## src/rtl/lcd_spi_stream_master.sv

```systemverilog
// rtl/lcd_spi_stream_master.sv - buffered SPI mode-0 word master with panel reset sequencer
// Optional receive path: define LCD_SPI_READBACK_EN to add o_rx_data/o_rx_valid.
module lcd_spi_stream_master #(
    parameter int DATA_W       = 8,
    parameter int CLK_DIV      = 2,
    parameter int FIFO_DEPTH   = 16,
    parameter int RST_LOW_CYC  = 1000,
    parameter int RST_WAIT_CYC = 5000
) (
    input  logic              clk,
    input  logic              rst,
    input  logic              i_valid,
    input  logic [DATA_W-1:0] i_data,
    input  logic              i_dc,
    input  logic              i_last,
    output logic              o_ready,
    input  logic              i_hw_rst_req,
    output logic              o_hw_rst_done,
    output logic              o_word_done,
    output logic              o_busy,
    input  logic              miso,
    output logic              sclk,
    output logic              mosi,
    output logic              cs,
    output logic              dc,
    output logic              o_lcd_reset
`ifdef LCD_SPI_READBACK_EN
    ,
    output logic [DATA_W-1:0] o_rx_data,
    output logic              o_rx_valid
`endif
);

    localparam int W_W     = DATA_W + 2;
    localparam int AW      = $clog2(FIFO_DEPTH);
    localparam int CW      = AW + 1;
    localparam int PH_W    = $clog2(2 * CLK_DIV);
    localparam int BI_W    = $clog2(DATA_W);
    localparam int RST_MAX = (RST_LOW_CYC > RST_WAIT_CYC) ? RST_LOW_CYC : RST_WAIT_CYC;
    localparam int RC_W    = (RST_MAX > 1) ? $clog2(RST_MAX) : 1;

    localparam logic [PH_W-1:0] PH_EDGE_LAST = PH_W'(CLK_DIV - 1);
    localparam logic [PH_W-1:0] PH_RISE      = PH_W'(CLK_DIV);
    localparam logic [PH_W-1:0] PH_LAST      = PH_W'(2 * CLK_DIV - 1);
    localparam logic [BI_W-1:0] BIT_MSB      = BI_W'(DATA_W - 1);
    localparam logic [RC_W-1:0] RC_LOW_LAST  = RC_W'(RST_LOW_CYC - 1);
    localparam logic [RC_W-1:0] RC_WAIT_LAST = RC_W'(RST_WAIT_CYC - 1);

    typedef enum logic [2:0] {IDLE, CS_SETUP, SHIFT, CS_HOLD, RST_LOW, RST_WAIT} state_t;

    // Input FIFO: entries are {last, dc, data}
    logic [W_W-1:0]    mem [FIFO_DEPTH];
    logic [AW-1:0]     wr_ptr, rd_ptr;
    logic [CW-1:0]     count;
    logic              full, empty, push, pop;
    logic [W_W-1:0]    head;
    logic              head_last, head_dc;
    logic [DATA_W-1:0] head_data;

    assign full      = (count == CW'(FIFO_DEPTH));
    assign empty     = (count == '0);
    assign o_ready   = !full;
    assign push      = i_valid && !full;
    assign head      = mem[rd_ptr];
    assign head_last = head[W_W-1];
    assign head_dc   = head[W_W-2];
    assign head_data = head[DATA_W-1:0];

    always_ff @(posedge clk) begin
        if (push) mem[wr_ptr] <= {i_last, i_dc, i_data};
    end

    always_ff @(posedge clk or posedge rst) begin
        if (rst) begin
            wr_ptr <= '0;
            rd_ptr <= '0;
            count  <= '0;
        end else begin
            if (push) wr_ptr <= wr_ptr + AW'(1);
            if (pop)  rd_ptr <= rd_ptr + AW'(1);
            count <= count + CW'(push) - CW'(pop);
        end
    end

    state_t            state, state_n;
    logic [PH_W-1:0]   ph, ph_n, ph_inc;
    logic [BI_W-1:0]   bit_idx, bit_n;
    logic [DATA_W-1:0] shreg, sh_n;
    logic              cur_last, last_n;
    logic [RC_W-1:0]   rst_cnt, rc_n;
    logic              rst_pend, take_rst;
    logic              cs_q, sclk_q, mosi_q, dc_q, lcd_rst_q, word_done_q, hw_done_q;
    logic              cs_n, sclk_n, mosi_n, dc_n, lrst_n, wd_n, hd_n;
    logic              sample, word_end;

    assign ph_inc = ph + PH_W'(1);

    // Pin values are computed for the next cycle so every pin comes straight from a flop.
    always_comb begin
        state_n  = state;
        ph_n     = ph;
        bit_n    = bit_idx;
        sh_n     = shreg;
        last_n   = cur_last;
        rc_n     = rst_cnt;
        cs_n     = cs_q;
        sclk_n   = sclk_q;
        mosi_n   = mosi_q;
        dc_n     = dc_q;
        lrst_n   = lcd_rst_q;
        wd_n     = 1'b0;
        hd_n     = 1'b0;
        pop      = 1'b0;
        take_rst = 1'b0;
        sample   = 1'b0;
        word_end = 1'b0;
        case (state)
            IDLE: begin
                if (rst_pend) begin
                    state_n  = RST_LOW;
                    rc_n     = '0;
                    lrst_n   = 1'b0;
                    take_rst = 1'b1;
                end else if (!empty) begin
                    pop     = 1'b1;
                    state_n = CS_SETUP;
                    ph_n    = '0;
                    cs_n    = 1'b0;
                    sclk_n  = 1'b0;
                    dc_n    = head_dc;
                    sh_n    = head_data;
                    last_n  = head_last;
                    bit_n   = BIT_MSB;
                    mosi_n  = head_data[DATA_W-1];
                end
            end
            CS_SETUP: begin
                if (ph == PH_EDGE_LAST) begin
                    state_n = SHIFT;
                    ph_n    = '0;
                end else begin
                    ph_n = ph_inc;
                end
            end
            SHIFT: begin
                sample = (ph == PH_RISE);
                if (ph == PH_LAST) begin
                    sclk_n = 1'b0;
                    ph_n   = '0;
                    if (bit_idx == '0) begin
                        wd_n     = 1'b1;
                        word_end = 1'b1;
                        // Chain the next word without releasing CS when the burst continues
                        if (!cur_last && !empty) begin
                            pop    = 1'b1;
                            dc_n   = head_dc;
                            sh_n   = head_data;
                            last_n = head_last;
                            bit_n  = BIT_MSB;
                            mosi_n = head_data[DATA_W-1];
                        end else begin
                            state_n = CS_HOLD;
                        end
                    end else begin
                        bit_n  = bit_idx - BI_W'(1);
                        sh_n   = {shreg[DATA_W-2:0], 1'b0};
                        mosi_n = shreg[DATA_W-2];
                    end
                end else begin
                    ph_n   = ph_inc;
                    sclk_n = (ph_inc >= PH_RISE);
                end
            end
            CS_HOLD: begin
                if (ph == PH_EDGE_LAST) begin
                    state_n = IDLE;
                    cs_n    = 1'b1;
                    mosi_n  = 1'b0;
                end else begin
                    ph_n = ph_inc;
                end
            end
            RST_LOW: begin
                if (rst_cnt == RC_LOW_LAST) begin
                    state_n = RST_WAIT;
                    rc_n    = '0;
                    lrst_n  = 1'b1;
                end else begin
                    rc_n = rst_cnt + RC_W'(1);
                end
            end
            RST_WAIT: begin
                if (rst_cnt == RC_WAIT_LAST) begin
                    state_n = IDLE;
                    hd_n    = 1'b1;
                end else begin
                    rc_n = rst_cnt + RC_W'(1);
                end
            end
            default: state_n = IDLE;
        endcase
    end

    always_ff @(posedge clk or posedge rst) begin
        if (rst) begin
            state       <= IDLE;
            ph          <= '0;
            bit_idx     <= '0;
            shreg       <= '0;
            cur_last    <= 1'b0;
            rst_cnt     <= '0;
            rst_pend    <= 1'b0;
            cs_q        <= 1'b1;
            sclk_q      <= 1'b0;
            mosi_q      <= 1'b0;
            dc_q        <= 1'b0;
            lcd_rst_q   <= 1'b1;
            word_done_q <= 1'b0;
            hw_done_q   <= 1'b0;
        end else begin
            state       <= state_n;
            ph          <= ph_n;
            bit_idx     <= bit_n;
            shreg       <= sh_n;
            cur_last    <= last_n;
            rst_cnt     <= rc_n;
            cs_q        <= cs_n;
            sclk_q      <= sclk_n;
            mosi_q      <= mosi_n;
            dc_q        <= dc_n;
            lcd_rst_q   <= lrst_n;
            word_done_q <= wd_n;
            hw_done_q   <= hd_n;
            // Requests arriving while the sequence runs are deliberately dropped
            if (take_rst)
                rst_pend <= 1'b0;
            else if (i_hw_rst_req && state != RST_LOW && state != RST_WAIT)
                rst_pend <= 1'b1;
        end
    end

    assign cs            = cs_q;
    assign sclk          = sclk_q;
    assign mosi          = mosi_q;
    assign dc            = dc_q;
    assign o_lcd_reset   = lcd_rst_q;
    assign o_word_done   = word_done_q;
    assign o_hw_rst_done = hw_done_q;
    assign o_busy        = (state != IDLE) || !empty;

`ifdef LCD_SPI_READBACK_EN
    logic [DATA_W-1:0] rx_sh;

    always_ff @(posedge clk or posedge rst) begin
        if (rst) begin
            rx_sh      <= '0;
            o_rx_data  <= '0;
            o_rx_valid <= 1'b0;
        end else begin
            if (sample) rx_sh <= {rx_sh[DATA_W-2:0], miso};
            o_rx_valid <= word_end;
            if (word_end) o_rx_data <= rx_sh;
        end
    end

    logic unused_ok;
    assign unused_ok = shreg[DATA_W-1];
`else
    logic unused_ok;
    assign unused_ok = ^{miso, sample, word_end, shreg[DATA_W-1]};
`endif

endmodule
```

## config.mk

```make
export PLATFORM = asap7
export DESIGN_NAME = lcd_spi_stream_master
export DESIGN_NICKNAME = d
export VERILOG_FILES = /design/src/rtl/lcd_spi_stream_master.sv
export SDC_FILE = /design/constraint.sdc
export NUM_CORES = 1
export LEC_CHECK = 0
export BUFFER_PORTS_ARGS = -buffer_cell BUFx2_ASAP7_75t_R
export CAP_MARGIN = 20
export CORE_ASPECT_RATIO = 0.9
export CORE_MARGIN = 0.75
export CORE_UTILIZATION = 63
export CORNER = BC
export DETAILED_ROUTE_END_ITERATION = 10
export GPL_TIMING_DRIVEN = 0
export MAX_ROUTING_LAYER = M5
export PLACE_DENSITY = 0.82
export SLEW_MARGIN = 0
export SYNTH_ARGS = -nofsm -noshare
export SYNTH_HDL_FRONTEND = slang
export SYNTH_SLANG_ARGS = --single-unit
export TNS_END_PERCENT = 5
```

## constraint.sdc

```tcl
# times in ps, capacitances in fF
create_clock -name clk -period 370 [get_ports clk]
set_clock_uncertainty 20 [all_clocks]
set_input_delay 55.5 -clock clk [delete_from_list [all_inputs] [get_ports clk]]
set_output_delay 55.5 -clock clk [all_outputs]
set_load 0.5 [all_outputs]
```

==> impl_metrics.yaml, run 1 <==
placed_design:
  routabilityCongestion: 0.687
  placed_cells: 1313
  hpwl_um: 2350
  numPortBuffers: 22
sta:
  worst_pin_slew_ps: 66.6
  rsz0062_at_grt: "no"
  slew_viol_final: 0
  fin_setup_tns_ps: 0
  min_period_over_period_pct: 89.9
  min_period_ps: 332
  setup_violations: 0
  slew_headroom_pct: 79.2
  fmax_ghz: 3.01
  hold_viol: 0
final_layout:
  layout.nets: 1278
  synthToLayoutAreaGrowth_pct: 10.1
  fin_cells: 1386
  n_fill_cell: 1220
  antenna_cells: 0
  final_cell_mix: "AO21x1 (190), DFFHQNx1 (160), NOR2x1 (130)"
  drive_above_1_share_pct: 29.2
  final_common_cell: "AO21x1"
global_routing:
  grt_usage_pct: 18.0
  top_usage_layer: "M2"
  m3_usage_pct: 27.2
  grt-ovfl-total: 0
  grt_pass1_vias: 9498
  m4_usage_pct: 2.77
  use_m2_pct: 35.5
  grt_max_degree: 17
  grt_pass1_wl_um: 5060
worst_setup_path:
  r2r_cells: 11
  worstPathArrival_ps: 369
  r2r_slack_ps: 38
  start_kind: "flop"
  reg2reg_to: "count[4]"
  required_ps: 406
  worstSetupPathType: "flop to flop"
  worstReg2RegStart: "bit_idx[0]"
  critical_path_peak_fanout: 6
  worst_setup_path_end_kind: "flop"
clock_tree:
  cts_buffers: 24
  clk_transition_reported_paths_ps: 13
  clk_latency_ps: 72
  cts_tree: "built"
  cts_sinks: 210
  cts_setup_buffers: 0
  ctsHtreeMaxLevel: 1
  clockRootBuffer: "BUFx4"
  clock_path_buffers: 3
floorplanning:
  die_area_um2: 285
  die_w_um: 17.7
  die-height_um: 16.1
  pin_count: 24
  start_util_pct: 64.4
  core_um2: 232
  num_rows: 53
status:
  status: "complete, no violations"
yosys:
  syn_area_um2: 149
  syn_avg_cell_area_um2: 0.132
  ys_seq_area_share_pct: 43.9
  syn_inst: 1133
  ys_types: 44
  synth_compound_area_share_pct: 24.3
  synth_adder_area_share_pct: 0.137
  synth_comb_area_leader: "compound AO/OA/AOI/OAI gates"
  async_flop_share_pct: 23.8
  synth_simple_gate_area_share_pct: 21.5
  dominantRegCellSynth: "DFFHQNx1"
  ys_seq_elements: 210
  synth_xor_area_share_pct: 1.74
  synth_warnings: 1
routing:
  wl_m4_um: 424
  drt_wl_total_um: 3320
  wl_m3_um: 1560
  wl_per_cell_um: 2.39
  first_iter_violations: 346
  firstDrtPassIters: 4
  m2_length_um: 1270
  avgViaCountPerCell: 7.78
  ant_nets: 0
  vias: 10784
  route.detailed.drc: 0
power_and_ir_drop:
  peakVddDrop_v: 0.0101
  p_comb_share_pct: 36.1
  internal_power_uw: 2600
  powerDensity_nw_per_um2: 22800
  p_sw_share_pct: 30.7
  seqPwrFrac_pct: 46.4
  p_leak_uw: 0.0979
  p_switching_uw: 1150
  clkPwrFrac_pct: 17.6
worst_hold_path:
  hold_class: "input port to flop"
  worstHoldEndpoint: "mem[6][7]"
  hold_depth: 3
  min_from: "i_data[7]"
flow_run:
  drv_cap: 0
cell usage after synthesis, drive strengths merged (5+ instances only):
master	instances	share of area, %
AO21	192	11
DFFHQN	160	31
NOR2	130	7.6
INV	113	3.4
NAND2	100	5.9
BUF	85	5.0
OA211	83	6.5
DFFASRHQN	50	13
OA21	40	2.7
AND3	28	1.8
OR3	28	1.6
AND2	25	1.6
AND4	17	1.2
OAI21	15	1.2
OA33	12	1.2
XNOR2	12	1.3
AOI21	9	0.70
OAI22	6	0.59
OR2	6	0.35
AND5	5	0.63
stage by stage:
stage	power [uW]	hold slack (ps)	instance area, um^2	util [%]	worst slack [ps]
finish	3760	0.899	164	70.9	37.5
global route	3860	0.0670	164	70.9	30.6
CTS	3740	0.228	164	70.8	40.1
detailed placement	3090	18.7	157	67.6	44.0
global placement	3070	18.0	156	67.3	45.6
floorplan	2940	17.2	151	-	59.4
state kept, by name (all words and copies together) (netlist names):
name           count
count              5
state              3
o_lcd_reset        1
cs                 1
mosi               1
rd_ptr             4
ph                 2
rst_cnt           13
sclk               1
mem              160
cur_last           1
dc                 1
rst_pend           1
o_word_done        1
shreg              7
wr_ptr             4
bit_idx            3
o_hw_rst_done      1
worst max-delay path by stage:
stage,startpoint,to,slack (ps),depth (start not counted)
floorplan,bit_idx[0],count[4],59,11
global route,bit_idx[0],count[3],31,11
finish,bit_idx[0],count[4],38,11
detailed placement,bit_idx[0],count[4],44,11
global placement,bit_idx[0],count[4],46,11
CTS,bit_idx[0],count[4],40,11
routing by layer:
metal | vias up | part of all wire (%)
M6 | 0 | 0
M2 | 5944 | 38
M1 | 4028 | -
M3 | 743 | 47
M5 | 0 | 2.0
M4 | 69 | 13
M7 | - | 0
cell type report:
type                            instances  area [um^2]  area share (%)
Multi-Input combinational cell        724         71.2            43.3
Sequential cell                       210         65.6            39.9
Buffer                                 85         7.46            4.54
Clock buffer                           43         5.60            3.40
Inverter                              113         5.02            3.05
Timing Repair Buffer                   54         4.27            2.60
Tap cell                              106         3.09            1.88
Tie cell                               50         2.19            1.33
Clock inverter                          1       0.0437          0.0266
critical path, stage by stage (launching register included):
cell and delay [ps]:
DFFASRHQNx1 53, AND3x4 27, AND5x2 31, AO21x2 23
AND2x4 21, XNOR2x2 29, OR2x2 19, FAx1 21
INVx1 17, AND4x1 17, AO21x1 16, XNOR2x2 20
cell families after synthesis:
group / Yosys count
other cells: 1
simple gates: 348
xor+xnor: 16
buf+inv: 198
flops: 210
fa+ha+maj: 1
compound gates: 359
power groups by stage:
stage / logic, uW / clock network [uW] / registers [uW]
after floorplan: 1200 / 0 / 1740
after global placement: 1310 / 0 / 1760
after detailed placement: 1330 / 0 / 1760
after CTS: 1340 / 658 / 1740
after global routing: 1410 / 686 / 1760
final: 1350 / 659 / 1740
timing repair:
action | in CTS | in global routing
endpoints found under the hold margin | 70 | 6
gates resized for setup | 0 | 0
hold buffers | 25 | 4
Power figures use the tool's default switching activity.
==> run 2, diff against run 1 <==
CORE_UTILIZATION = 40   (was 63)
PLACE_DENSITY = not set   (was 0.82)
==> run 2 against run 1 <==
  * Combinational power hardly changed
  * Via count is 0.67% higher
  * First-iteration DRC count down 3.5%
  * Critical path type unchanged
  * Largest cell class unchanged
  * Largest power group unchanged
==> impl_metrics.yaml, run 2 (same netlist as run 1, synthesis figures left out) <==
final_layout:
  n_fill_cell: 1934
  synthToLayoutAreaGrowth_pct: 11.1
  antenna_cells: 0
  final_cell_mix: "AO21x1 (190), DFFHQNx1 (160), NOR2x1 (130)"
  regMostFlops: "mem"
  layout.nets: 1282
  reg_top3: "mem (160), rst_cnt (13), shreg (7)"
  final_common_cell: "AO21x1"
  largest_reg_flops: 160
  fin_cells: 1417
  drive_above_1_share_pct: 29.5
sta:
  setup_violations: 0
  slew_viol_final: 0
  hold_viol: 0
  fmax_ghz: 2.97
  slew_headroom_pct: 70.2
  min_period_ps: 337
  fin_setup_tns_ps: 0
  min_period_over_period_pct: 91.0
  rsz0062_at_grt: "no"
  setup_ws_ps: 33.4
  worst_pin_slew_ps: 95.4
worst_setup_path:
  reg2reg_to: "count[4]"
  r2r_cells: 11
  critical_path_peak_fanout: 6
  start_kind: "flop"
  worstPathArrival_ps: 374
  r2r_slack_ps: 33
  required_ps: 407
  worstSetupPathType: "flop to flop"
  worstReg2RegStart: "bit_idx[0]"
  worst_setup_path_end_kind: "flop"
routing:
  route.detailed.drc: 0
  m2_length_um: 1550
  wl_per_cell_um: 2.57
  dr.max_layer_used: "M5"
  avgViaCountPerCell: 7.66
  ant_nets: 0
  wl_m4_um: 321
  vias: 10856
  first_iter_violations: 334
  drt_wl_total_um: 3640
  firstDrtPassIters: 4
  wl_m3_um: 1700
clock_tree:
  clk_latency_ps: 74
  cts_sinks: 210
  clockRootBuffer: "BUFx4"
  clock_path_buffers: 3
  cts_buffers: 25
  cts_setup_buffers: 0
  ctsHtreeMaxLevel: 1
  clk_transition_reported_paths_ps: 11
  cts_tree: "built"
worst_hold_path:
  worstHoldEndpoint: "mem[3][9]"
  min_from: "i_last"
  hold_class: "input port to flop"
  hold_depth: 4
placed_design:
  routabilityCongestion: 0.677
  placed_cells: 1340
  numPortBuffers: 22
  hpwl_um: 2550
  dp_slack_ps: 39.9
power_and_ir_drop:
  powerDensity_nw_per_um2: 22900
  p_leak_uw: 0.0985
  peakVddDrop_v: 0.00454
floorplanning:
  pin_count: 24
  die_w_um: 21.9
  die-height_um: 19.8
  start_util_pct: 40.6
  num_rows: 67
  core_um2: 367
  die_area_um2: 433
global_routing:
  grt-ovfl-total: 0
  grt_max_degree: 22
  grt_pass1_wl_um: 5370
  grt_pass1_vias: 9391
  grt_usage_pct: 13.0
flow_run:
  drv_cap: 0
status:
  status: "complete, no violations"
run 2: changes by cell type in the layout (fill, tap and decap cells not counted):
cell,delta
BUFx12f,+2
INVx3,+1
BUFx4f,+3
INVx1,-1
BUFx4,+1
BUFx10,-2
BUFx6f,-1
BUFx2,-1
BUFx12,+1
run 2: area by class of cell:
cell class                 count  area, um^2  area share, %
clock inverter                 1      0.0729         0.0440
clock buffer                  43        5.92           3.57
buffer                        85        7.46           4.50
sequential                   210        65.6           39.6
multi-input combinational    724        71.2           42.9
timing repair buffer          57        4.53           2.73
inverter                     113        5.02           3.02
tie                           50        2.19           1.32
tap                          134        3.91           2.36
run 2: report_power, final:
group	leakage [uW]	total, uW	internal [uW]	switching, uW
sequential	0.0295	1740	1470	270
clock	0.00489	697	387	310
combinational	0.0641	1360	777	583
run 2: per-layer routing:
metal	vias to the layer above	GRT usage [%]
M1	4035	-
M2	6135	25.2
M3	608	19.9
M4	78	2.43
M5	0	1.26
M6	0	-
M7	-	-
run 2: per-stage QoR:
stage	hold slack (ps)	utilization [%]	total power, uW	instance area (um^2)
after global routing	0.110	45.2	3910	166
after detailed placement	18.9	42.9	3100	157
after global placement	18.5	42.7	3090	157
after CTS	0.916	45.1	3790	166
final	4.70	45.2	3790	166
after floorplan	17.2	-	2940	151
run 2: worst max-delay path by stage:
stage	from	end	slack, ps	cells after the start
floorplan	bit_idx[0]	count[4]	59	11
global placement	bit_idx[0]	count[4]	39	11
detailed placement	bit_idx[0]	count[4]	40	11
CTS	bit_idx[0]	count[4]	34	11
global route	bit_idx[0]	count[4]	27	11
finish	bit_idx[0]	count[4]	33	11
run 2: timing repair:
action,in CTS,in global routing
hold endpoints to repair,74,1
hold buffers,32,1
gates resized for setup,0,0
run 2: worst max-delay path: stages (launching register included):
cell         delay, ps
DFFASRHQNx1         53
AND3x4              27
AND5x2              31
AO21x2              24
AND2x4              23
XNOR2x2             30
OR2x2               19
FAx1                21
INVx1               17
AND4x1              17
AO21x1              16
XNOR2x2             20
